File: src/rtl/pipe_seg_adder.sv
// rtl/pipe_seg_adder.sv - pipelined segmented ripple-carry adder/subtractor, one SEG-bit slice per stage
// Optional signed overflow output enabled by PIPE_SEG_ADDER_OVF_EN.
module pipe_seg_adder #(
  parameter int WIDTH  = 48,
  parameter int STAGES = 4
) (
  input  logic             clk,
  input  logic             rst_n,
  input  logic             in_valid,
  output logic             in_ready,
  input  logic [WIDTH-1:0] a,
  input  logic [WIDTH-1:0] b,
  input  logic             cin,
  input  logic             sub,
  output logic             out_valid,
  input  logic             out_ready,
  output logic [WIDTH-1:0] sum,
  output logic             cout,
  output logic             ovf
);
  localparam int SEG = WIDTH / STAGES;

  logic             adv;
  logic [WIDTH-1:0] b_cond;

  assign adv      = !out_valid || out_ready;
  assign in_ready = adv;
  assign b_cond   = sub ? ~b : b;

  // Stage k owns result bits [k*SEG +: SEG]; operand bits below that are already consumed
  for (genvar k = 0; k < STAGES; k++) begin : g_stage
    localparam int SW = WIDTH - k * SEG;
    localparam int LW = (k + 1) * SEG;

    logic [SW-1:0]  src_a;
    logic [SW-1:0]  src_b;
    logic           src_c;
    logic           src_v;
    logic [SEG:0]   seg_sum;
    logic [LW-1:0]  lo_d;
    logic [LW-1:0]  lo_q;
    logic           c_q;
    logic           v_q;

    if (k == 0) begin : g_in
      assign src_a = a;
      assign src_b = b_cond;
      assign src_c = sub | cin;
      assign src_v = in_valid && in_ready;
    end else begin : g_in
      assign src_a = g_stage[k-1].g_ops.a_q;
      assign src_b = g_stage[k-1].g_ops.b_q;
      assign src_c = g_stage[k-1].c_q;
      assign src_v = g_stage[k-1].v_q;
    end

    assign seg_sum = {1'b0, src_a[SEG-1:0]} + {1'b0, src_b[SEG-1:0]} + {{SEG{1'b0}}, src_c};

    if (k == 0) begin : g_lo
      assign lo_d = seg_sum[SEG-1:0];
    end else begin : g_lo
      assign lo_d = {seg_sum[SEG-1:0], g_stage[k-1].lo_q};
    end

    always_ff @(posedge clk or negedge rst_n) begin
      if (!rst_n) begin
        lo_q <= '0;
        c_q  <= 1'b0;
        v_q  <= 1'b0;
      end else if (adv) begin
        lo_q <= lo_d;
        c_q  <= seg_sum[SEG];
        v_q  <= src_v;
      end
    end

    if (k < STAGES - 1) begin : g_ops
      logic [SW-SEG-1:0] a_q;
      logic [SW-SEG-1:0] b_q;

      always_ff @(posedge clk or negedge rst_n) begin
        if (!rst_n) begin
          a_q <= '0;
          b_q <= '0;
        end else if (adv) begin
          a_q <= src_a[SW-1:SEG];
          b_q <= src_b[SW-1:SEG];
        end
      end
    end
  end

  assign sum       = g_stage[STAGES-1].lo_q;
  assign cout      = g_stage[STAGES-1].c_q;
  assign out_valid = g_stage[STAGES-1].v_q;

`ifdef PIPE_SEG_ADDER_OVF_EN
  logic ovf_q;
  logic a_msb;
  logic b_msb;
  logic s_msb;

  // The operand MSBs ride in the last stage's operand window, so no extra tracking is needed
  assign a_msb = g_stage[STAGES-1].src_a[SEG-1];
  assign b_msb = g_stage[STAGES-1].src_b[SEG-1];
  assign s_msb = g_stage[STAGES-1].seg_sum[SEG-1];

  always_ff @(posedge clk or negedge rst_n) begin
    if (!rst_n) begin
      ovf_q <= 1'b0;
    end else if (adv) begin
      ovf_q <= (a_msb == b_msb) && (s_msb != a_msb);
    end
  end

  assign ovf = ovf_q;
`else
  assign ovf = 1'b0;
`endif

endmodule

File: config.mk
export PLATFORM = asap7
export DESIGN_NAME = pipe_seg_adder
export DESIGN_NICKNAME = d
export VERILOG_FILES = /design/src/rtl/pipe_seg_adder.sv
export SDC_FILE = /design/constraint.sdc
export NUM_CORES = 1
export LEC_CHECK = 0
export BUFFER_PORTS_ARGS = -buffer_cell BUFx4_ASAP7_75t_R
export CAP_MARGIN = 20
export CORE_MARGIN = 1.2
export CORE_UTILIZATION = 45
export CORNER = BC
export DETAILED_ROUTE_END_ITERATION = 7
export PLACE_DENSITY = 0.66
export SETUP_SLACK_MARGIN = 40.0
export SYNTH_ARGS = -nofsm -noshare
export SYNTH_HDL_FRONTEND = slang
export SYNTH_SLANG_ARGS = --single-unit
File: constraint.sdc
# times in ps, capacitances in fF
create_clock -name clk -period 320 [get_ports clk]
set_input_delay 16 -clock clk [delete_from_list [all_inputs] [get_ports clk]]
set_output_delay 16 -clock clk [all_outputs]
set_load 2 [all_outputs]
==> impl_metrics.csv, run 1 <==
group,metric,value,unit
synthesis,synthArstFlopShare,100,%
setup_path,critPathSlowestCell,"DFFASRHQNx1",
timing,fin_crit,291,ps
detailed_routing,m4_length,246,um
grt,overflow,0,
finish,final_cell_mix,"272 x DFFASRHQNx1, 272 x TIEHIx1, 203 x BUFx2, 151 x BUFx4, 138 x AND2x2",
setup_path,cp_top_family,"adder cells",
setup_path,cp-end-kind,"flip-flop",
placed_design,numPortBuffers,152,
run_status,status,"completed",
grt,grt_pass1_wl,6.10,mm
power,intPower,4.62,mW
detailed_routing,wire_per_inst,1.79,um
synthesis,ys_seq_elements,272,
timing,slew_headroom,22.1,%
power,switchingPower,2.32,mW
timing,worst_pin_slew,249,ps
finish,multi_input_area,96.1,um^2
floorplanning,die_area,571,um^2
clock_tree,cts_max_level,1,
power,vdd.ir_drop.worst,0.0122,V
power,p_comb_share,48.3,%
setup_path,cp.required,370,ps
floorplanning,core.rowCount,79,
detailed_routing,antenna_left,0,
grt,grt_pass1_vias,12500,
clock_tree,cts-root-buf,"BUFx8",
power,swShare,33.4,%
worst_hold_path,min_path_type,"primary input to flip-flop",
finish,register_area,103,um^2
floorplanning,core_region_area,457,um^2
timing,clock.fmax,3.44,GHz
synthesis,netlist_instances,1313,
timing,setup_violations,0,
detailed_routing,wl,3.75,mm
job,drv_cap,0,
power,seqPwrFrac,37.5,%
detailed_routing,route.vias.total,13300,
setup_path,critPathKind,"flip-flop to flip-flop",
finish,syn_to_final_growth,25.3,%
setup_path,crit_chain,"INVx2, FAx1, INVx1, FAx1, MAJx2, MAJx2, MAJx2, OA221x2, OR2x2, OAI21x1, XOR2x2, AO21x1",
synthesis,yosysWarningCount,1,
timing,final.period_utilization,90.9,%
timing,final_hold_viol_count,0,
setup_path,cpMostUsedCell,"MAJx2",
floorplanning,die_x,23.9,um
timing,rsz0062_at_grt,"yes",
power,finalPower,6.94,mW
timing,finClkSkew,6.73,ps
floorplanning,die_y,23.9,um
setup_path,path_max_fanout,2,
clock_tree,clk_latency,66,ps
power,p_clk_share,14.2,%
synthesis,syn_avg_cell_area,0.159,um^2
grt,grt.total_usage,7.94,%
clock_tree,cts_tree,"done",
finish,antenna_cells,0,
power,p_per_area,26600,nW/um^2
synthesis,synthDistinctLibCells,35,
clock_tree,clock_sinks,272,
placed_design,hpwl,2.59,mm
grt,grt_max_degree,160,
power,power.leakage,138,nW
detailed_routing,drtIter0Drc,366,
clock_tree,numCtsBuffers,16,
floorplanning,initial_utilization,45.5,%
detailed_routing,viasPerCell,6.37,
floorplanning,io_pins,154,
setup_path,cp.arrival,340,ps
setup_path,critical_path_buf_inv_count,2,
clock_tree,cts.path.max_buffers,3,
finish,num-fill-cells,2286,
detailed_routing,wl_m2,1.52,mm
finish,layout.nets,2036,
detailed_routing,m3WireLength,1.84,mm
timing,timing.setup.tns,0,ps
timing,drv_slew,0,
placed_design,routabilityCongestion,0.559,
finish,drive_gt1_share,43.5,%
detailed_routing,drc_errors,0,
synthesis,synth_area,208,um^2
clock_tree,clk_pin_slew_worst_paths,14,ps
synthesis,ys_seq_area_share,49.5,%
synthesis,ys.flop_type,"DFFASRHQNx1",
setup_path,cp-start-kind,"flip-flop",
setup_path,slowest_delay,43,ps
detailed_routing,drtPass1Iterations,4,
## flip-flops by register name, summed over array words and instances, names as in the netlist
signal and cells:
g_stage.g_ops.a_q 72, g_stage.g_ops.b_q 72, g_stage.lo_q 72, sum 48, g_stage.c_q 3, g_stage.v_q 3, cout 1, out_valid 1
## area by class of cell
cell class | instances | area share, %
clock buffers | 23 | 2.29
clock inverters | 4 | 0.229
inverters | 84 | 1.45
multi-input cells | 884 | 36.8
flip-flops and latches | 272 | 39.5
well taps | 158 | 1.77
tie cells | 273 | 4.58
repair buffers | 395 | 13.3
## layer usage
metal	global-route usage [%]	part of all wire (%)	up-vias
M2	19.8	41	7483
M6	0	0	0
M7	0	0	-
M1	-	-	5183
M4	1.40	6.6	120
M3	15.9	49	540
M5	1.93	3.8	0
## power groups by stage
| stage | sequential (mW) | clock [mW] | combinational, mW |
|---|---|---|---|
| after floorplan | 2.56 | 0 | 2.68 |
| after global placement | 2.63 | 0 | 3.12 |
| after detailed placement | 2.63 | 0 | 3.15 |
| after CTS | 2.61 | 1.00 | 3.32 |
| after global routing | 2.64 | 1.04 | 3.50 |
| final | 2.60 | 0.986 | 3.35 |
## repair_timing
item                                   4_1_cts  5_1_grt
hold buffers                               199        2
setup endpoints to repair                    6        8
resized for setup                            2        3
endpoints found under the hold margin      152        2
setup buffers                               13        8
pin swaps                                   18       12
## per-stage QoR
stage / setup WS, ps / std cells / hold WS [ps] / area, um^2 / util [%]
2_1_floorplan: 25.1 / 1584 / -0.903 / 221 / -
3_3_place_gp: 24.0 / 1844 / 36.3 / 238 / 52.0
3_5_place_dp: 22.0 / 1844 / 36.5 / 238 / 52.0
4_1_cts: 29.2 / 2083 / 0.0479 / 260 / 56.9
5_1_grt: 23.9 / 2093 / 0.0914 / 261 / 57.1
6_report: 29.3 / 2093 / 0.723 / 261 / 57.1
## synth_stat cells, types with 2 or more instances
master	count	area share [%]
DFFASRHQNx1	272	50
AO221x1	7	0.49
AOI21x1	108	6.1
OAI21x1	6	0.34
OA22x2	2	0.14
BUFx2	69	2.4
OR5x1	2	0.11
OA211x2	9	0.50
AO21x1	116	4.9
OR3x1	17	0.71
AND3x1	6	0.25
XOR2x2	74	5.7
AO32x1	3	0.17
OA21x2	75	3.7
XNOR2x1	4	0.34
XNOR2x2	48	3.7
OA221x2	2	0.22
AOI211x1	3	0.25
NOR2x1	96	4.0
AO22x1	4	0.25
AND2x2	138	5.8
BUFx6f	2	0.14
MAJx2	42	2.6
FAx1	8	0.78
OR2x2	21	0.88
NOR3x1	2	0.15
AOI22x1	2	0.14
NAND2x1	83	3.5
AND4x1	3	0.15
INVx1	84	1.8
## worst min-delay path, cell delays in order
cell	delay (ps)
BUFx4	16
MAJx2	16
NAND2x1	5
AO32x1	13
AO21x1	13
## worst paths after layout
path / from / endpoint / slack (ps) / cells after the start
setup / recovery: g_stage[0].c_q / g_stage[1].lo_q[22] / 29 / 12
hold / removal: b[11] / g_stage[0].c_q / 0.7 / 5
setup reg to reg: g_stage[0].c_q / g_stage[1].lo_q[22] / 29 / 12
hold reg to reg: g_stage[0].g_ops.b_q[34] / g_stage[1].g_ops.b_q[22] / 28 / 1
max in group asynchronous: rst_n / g_stage[2].lo_q[31] / 212 / 5
min in group asynchronous: rst_n / g_stage[2].g_ops.b_q[10] / 6 / 5
## cells by family (layout without fill, tap and decap cells)
logic type | after synthesis | after routing | synth area share, %
fa+ha+maj | 50 | 50 | 3.43
flops | 272 | 272 | 49.5
other cells | 2 | 273 | 0.0420
buf+inv | 155 | 506 | 4.32
compound gates | 338 | 338 | 17.2
xor+xnor | 127 | 127 | 9.82
simple gates | 369 | 369 | 15.7
No activity file was read; power rests on OpenSTA's default activity.
==> inputs of run 2 (changes only) <==
--- a/config.mk
+++ b/config.mk
@@ -8,10 +8,10 @@
 export BUFFER_PORTS_ARGS = -buffer_cell BUFx4_ASAP7_75t_R
 export CAP_MARGIN = 20
 export CORE_MARGIN = 1.2
-export CORE_UTILIZATION = 45
+export CORE_UTILIZATION = 50
 export CORNER = BC
 export DETAILED_ROUTE_END_ITERATION = 7
-export PLACE_DENSITY = 0.66
+export PLACE_DENSITY = 0.72
 export SETUP_SLACK_MARGIN = 40.0
 export SYNTH_ARGS = -nofsm -noshare
 export SYNTH_HDL_FRONTEND = slang
==> run 2 against run 1 <==
- fmax is 0.44% lower
- largest cell class unchanged
- design area rose by 3.7%
- power rose by 2.1%
- critical path depth unchanged
- clock power grew 12%
- first-iteration DRC count fell by 11%
- register-to-register slack is essentially flat
- combinational power rose by 1%
- die area fell by 9.0%
- worst hold slack improved by 4.5 ps
- wire length increased by 1.5%
==> impl_metrics.csv, run 2 (synthesis results as in run 1) <==
group,metric,value,unit
timing,drv_slew,0,
setup_path,ff2ff_setup_slack,28,ps
timing,setup_ws,28.0,ps
grt,grt_max_degree,126,
timing,clock.fmax,3.42,GHz
floorplanning,die_y,22.8,um
clock_tree,cts_tree,"done",
placed_design,numPortBuffers,152,
finish,antenna_cells,0,
timing,finClkSkew,6.98,ps
placed_design,dpl_worst_slack,22.4,ps
worst_hold_path,min_path_type,"primary input to asynchronous set/reset pin",
power,power.leakage,144,nW
floorplanning,core_region_area,412,um^2
power,vdd.ir_drop.worst,0.00742,V
finish,syn_to_final_growth,30.0,%
timing,slew_headroom,23.9,%
power,finalPower,7.08,mW
setup_path,reg2reg_from,"g_stage[2].c_q",
grt,grt_pass1_vias,13500,
finish,top_regs,"g_stage.g_ops.a_q: 72 flops, g_stage.g_ops.b_q: 72 flops, g_stage.lo_q: 72 flops",
detailed_routing,drc_errors,0,
clock_tree,cts-root-buf,"BUFx4",
detailed_routing,wl,3.81,mm
detailed_routing,m3WireLength,1.96,mm
finish,drive_gt1_share,47.2,%
detailed_routing,m4_length,270,um
grt,grt_pass1_wl,6.40,mm
clock_tree,clk_pin_slew_worst_paths,12,ps
detailed_routing,viasPerCell,6.29,
detailed_routing,wl_m2,1.44,mm
floorplanning,die_x,22.8,um
finish,register_area,103,um^2
timing,final_hold_viol_count,0,
floorplanning,die_area,520,um^2
detailed_routing,antenna_left,0,
timing,whs,5.21,ps
clock_tree,cts.path.max_buffers,3,
timing,setup_violations,0,
timing,worst_pin_slew,244,ps
clock_tree,cts_max_level,1,
setup_path,cp-start-kind,"flip-flop",
placed_design,hpwl,2.43,mm
clock_tree,numCtsBuffers,30,
floorplanning,initial_utilization,50.5,%
detailed_routing,route.vias.total,14000,
grt,overflow,0,
timing,final.period_utilization,91.3,%
setup_path,path_max_fanout,2,
finish,utilization,65.6,%
timing,rsz0062_at_grt,"yes",
setup_path,cp-end-kind,"flip-flop",
job,drv_cap,0,
finish,multi_input_area,96.1,um^2
run_status,status,"completed",
clock_tree,clk_latency,78,ps
setup_path,worst_r2r_endpoint,"sum[46]",
setup_path,critPathKind,"flip-flop to flip-flop",
finish,final_common_cell,"BUFx2",
detailed_routing,drtIter0Drc,325,
grt,grt.total_usage,8.87,%
timing,fin_crit,292,ps
finish,final_cell_mix,"314 x BUFx2, 272 x DFFASRHQNx1, 272 x TIEHIx1, 154 x BUFx4, 138 x AND2x2",
floorplanning,core.rowCount,75,
finish,num-fill-cells,1977,
finish,layout.nets,2160,
clock_tree,clock_sinks,272,
floorplanning,io_pins,154,
setup_path,cp.required,383,ps
placed_design,routabilityCongestion,0.549,
timing,timing.setup.tns,0,ps
setup_path,r2r_cells,12,
detailed_routing,wire_per_inst,1.72,um
setup_path,cp.arrival,355,ps
power,p_per_area,26200,nW/um^2
detailed_routing,drtPass1Iterations,4,
[run 2: cell count changes in the layout (fill, tap and decap cells not counted), sizes merged]
cell,delta
BUF,+136
CKINVDC,-1
INV,-1
[run 2: per-layer routing]
metal / part of all wire, % / global-route usage, %
M4: 7.1 / 1.82
M2: 38 / 20.5
M5: 3.5 / 2.00
M6: 0 / 0
M7: 0 / 0
M3: 51 / 18.9
[run 2: per-stage QoR]
stage	cells	area, um^2
after floorplan	1584	221
final	2219	271
after CTS	2206	269
after global routing	2219	271
after detailed placement	1842	238
after global placement	1842	238
[run 2: worst max-delay path by stage]
stage / startpoint / endpoint / slack [ps] / depth (start not counted)
after floorplan: sub / g_stage[0].lo_q[9] / 25 / 14
after global placement: g_stage[2].c_q / sum[46] / 23 / 12
after detailed placement: g_stage[2].c_q / sum[46] / 22 / 12
after CTS: g_stage[2].c_q / sum[46] / 28 / 12
after global routing: g_stage[2].c_q / sum[46] / 21 / 12
final: g_stage[2].c_q / sum[46] / 28 / 12
[run 2: report_power, final]
group	leakage, nW	internal (mW)	switching [mW]
sequential	32.6	2.12	0.480
combinational	104	2.00	1.38
clock	7.13	0.654	0.445
[run 2: critical path, stage by stage, from the launching register on]
cell         delay, ps
DFFASRHQNx1         46
INVx2               12
FAx1                17
INVx1               15
FAx1                21
MAJx2               28
MAJx2               21
MAJx2               22
OA221x2             26
OR2x2               19
OAI21x1             12
XOR2x2              25
AO21x1              13
[run 2: repair_timing]
action                     CTS  global route
setup endpoints to repair    7            11
gates cloned                 0             0
pin swaps                    5            21
hold endpoints to repair   176             3
setup buffers                7            10
hold buffers               306             3
[run 2: layout make-up]
class	instances	share of cell area, %
multi-input cells	884	35.5
inverters	84	1.41
tie cells	273	4.41
flip-flops and latches	272	38.1
clock inverters	2	0.0539
well taps	150	1.62
repair buffers	505	15.9
clock buffers	49	3.00
==> inputs of run 3 (changes only) <==
--- a/config.mk
+++ b/config.mk
@@ -11,8 +11,9 @@
 export CORE_UTILIZATION = 50
 export CORNER = BC
 export DETAILED_ROUTE_END_ITERATION = 7
-export PLACE_DENSITY = 0.72
+export PLACE_DENSITY = 0.7
 export SETUP_SLACK_MARGIN = 40.0
+export SLEW_MARGIN = 20
 export SYNTH_ARGS = -nofsm -noshare
 export SYNTH_HDL_FRONTEND = slang
 export SYNTH_SLANG_ARGS = --single-unit
==> run 3 against run 2 <==
- die area is the same
- sequential share of layout area grew 0.19 points
- global-route usage shrank 0.22 points
- core utilization shrank 0.33 points
- setup slack lost 3.3 ps
- design area shrank 0.51%
- count of clock-buffer cells in the layout shrank 1
- worst hold slack lost 0.18 ps
- register-to-register slack lost 3 ps
- cell count shrank 0.59%
- flip-flop and latch count is the same
==> impl_metrics.csv, run 3 (synthesis results as in run 1) <==
group,metric,value,unit
run_status,status,"completed",
grt,overflow,0,
timing,drv_slew,0,
floorplanning,core.rowCount,75,
placed_design,numPortBuffers,152,
setup_path,cp-end-kind,"flip-flop",
setup_path,cp.required,378,ps
worst_hold_path,min_path_type,"primary input to flip-flop",
finish,top_regs,"g_stage.g_ops.a_q: 72 flops, g_stage.g_ops.b_q: 72 flops, g_stage.lo_q: 72 flops",
floorplanning,die_x,22.8,um
detailed_routing,wl,3.73,mm
clock_tree,cts_max_level,1,
timing,timing.setup.tns,0,ps
finish,final_common_cell,"BUFx2",
timing,whs,5.02,ps
grt,m3_usage,18.4,%
finish,final_cell_mix,"299 x BUFx2, 272 x DFFASRHQNx1, 272 x TIEHIx1, 154 x BUFx4, 138 x AND2x2",
clock_tree,numCtsBuffers,31,
clock_tree,clk_pin_slew_worst_paths,13,ps
clock_tree,cts-root-buf,"BUFx4",
detailed_routing,drtPass1Iterations,4,
timing,final_hold_viol_count,0,
clock_tree,clock_sinks,272,
finish,syn_to_final_growth,29.3,%
detailed_routing,antenna_left,0,
power,power.leakage,143,nW
detailed_routing,wire_per_inst,1.69,um
placed_design,hpwl,2.47,mm
finish,utilization,65.3,%
finish,fin_area,269,um^2
grt,grt_pass1_vias,13300,
clock_tree,cts.path.max_buffers,3,
timing,rsz0062_at_grt,"yes",
finish,multi_input_area,96.1,um^2
finish,num-fill-cells,2064,
timing,finClkSkew,6.29,ps
placed_design,postPlaceCellArea,238,um^2
grt,grt-busiest-layer,"M2",
grt,use_m2,20.1,%
timing,setup_violations,0,
timing,slew_headroom,19.3,%
grt,gr-usage-m4,1.59,%
power,p_per_area,26200,nW/um^2
detailed_routing,drtIter0Drc,406,
setup_path,path_max_fanout,2,
finish,drive_gt1_share,46.8,%
timing,worst_pin_slew,258,ps
power,vdd.ir_drop.worst,0.00754,V
finish,antenna_cells,0,
floorplanning,io_pins,154,
finish,register_area,103,um^2
placed_design,routabilityCongestion,0.557,
floorplanning,die_y,22.8,um
detailed_routing,drc_errors,0,
setup_path,cp.arrival,354,ps
floorplanning,initial_utilization,50.5,%
setup_path,ff2ff_setup_slack,25,ps
detailed_routing,viasPerCell,6.29,
setup_path,cp-start-kind,"flip-flop",
finish,layout.nets,2150,
floorplanning,die_area,520,um^2
timing,clock.fmax,3.39,GHz
floorplanning,core_region_area,412,um^2
setup_path,critPathKind,"flip-flop to flip-flop",
timing,fin_crit,295,ps
timing,final.period_utilization,92.3,%
grt,grt_pass1_wl,6.28,mm
job,drv_cap,0,
clock_tree,cts_tree,"done",
clock_tree,clk_latency,76,ps
detailed_routing,route.vias.total,13900,
grt,grt_max_degree,137,
grt,grt.total_usage,8.65,%
[run 3: cell types whose count changed in the layout (fill, tap and decap cells not counted), moves of 2 or more]
cell,delta
BUFx2,-15
BUFx3,+6
BUFx6f,-3
INVx1,+2
INVx2,-2
[run 3: routing by layer]
layer | share of wire [%] | wire length (um)
M4 | 6.2 | 230
M7 | 0 | 0
M6 | 0 | 0
M5 | 3.2 | 120
M2 | 39 | 1450
M3 | 52 | 1930
[run 3: where the power goes]
part / switching (mW) / internal [mW] / total, mW / leakage (nW)
combinational: 1.39 / 2.00 / 3.39 / 104
clock: 0.432 / 0.631 / 1.06 / 6.84
sequential: 0.479 / 2.12 / 2.60 / 32.6
total: 2.30 / 4.75 / 7.05 / 143
[run 3: stage by stage]
step	setup slack [ps]	cells	total power, mW
final	24.7	2206	7.05
after global routing	17.9	2206	7.29
after CTS	23.4	2188	7.00
after detailed placement	22.2	1844	5.77
after global placement	23.8	1844	5.74
after floorplan	25.1	1584	5.24
[run 3: critical path, stage by stage, from the launching register on]
cell and delay (ps):
DFFASRHQNx1 46, INVx2 12, FAx1 18, INVx1 15, FAx1 19, MAJx2 25, MAJx2 22, MAJx2 23
OA221x2 27, OR2x2 18, OAI21x1 12, XOR2x2 26, AO21x1 13
[run 3: cell type report]
class | instances | area share, %
clock buffers | 48 | 2.93
clock inverters | 1 | 0.0271
inverters | 84 | 1.41
multi-input cells | 884 | 35.7
flip-flops and latches | 272 | 38.3
well taps | 150 | 1.62
tie cells | 273 | 4.44
repair buffers | 494 | 15.6
[run 3: path summary, 6_finish.rpt]
check / startpoint / endpoint / depth (start not counted)
max: g_stage[2].c_q / sum[46] / 12
min: a[7] / g_stage[0].lo_q[7] / 5
max reg2reg: g_stage[2].c_q / sum[46] / 12
min reg2reg: g_stage[1].lo_q[13] / g_stage[2].lo_q[13] / 1
max in group asynchronous: rst_n / g_stage[1].g_ops.a_q[2] / 6
min in group asynchronous: rst_n / g_stage[1].g_ops.a_q[22] / 6
[run 3: repair_timing]
item | CTS | global route
setup buffers | 7 | 11
hold buffers | 288 | 7
setup endpoints to repair | 7 | 11
pin swaps | 10 | 23
hold endpoints to repair | 164 | 10
resized for setup | 5 | 3
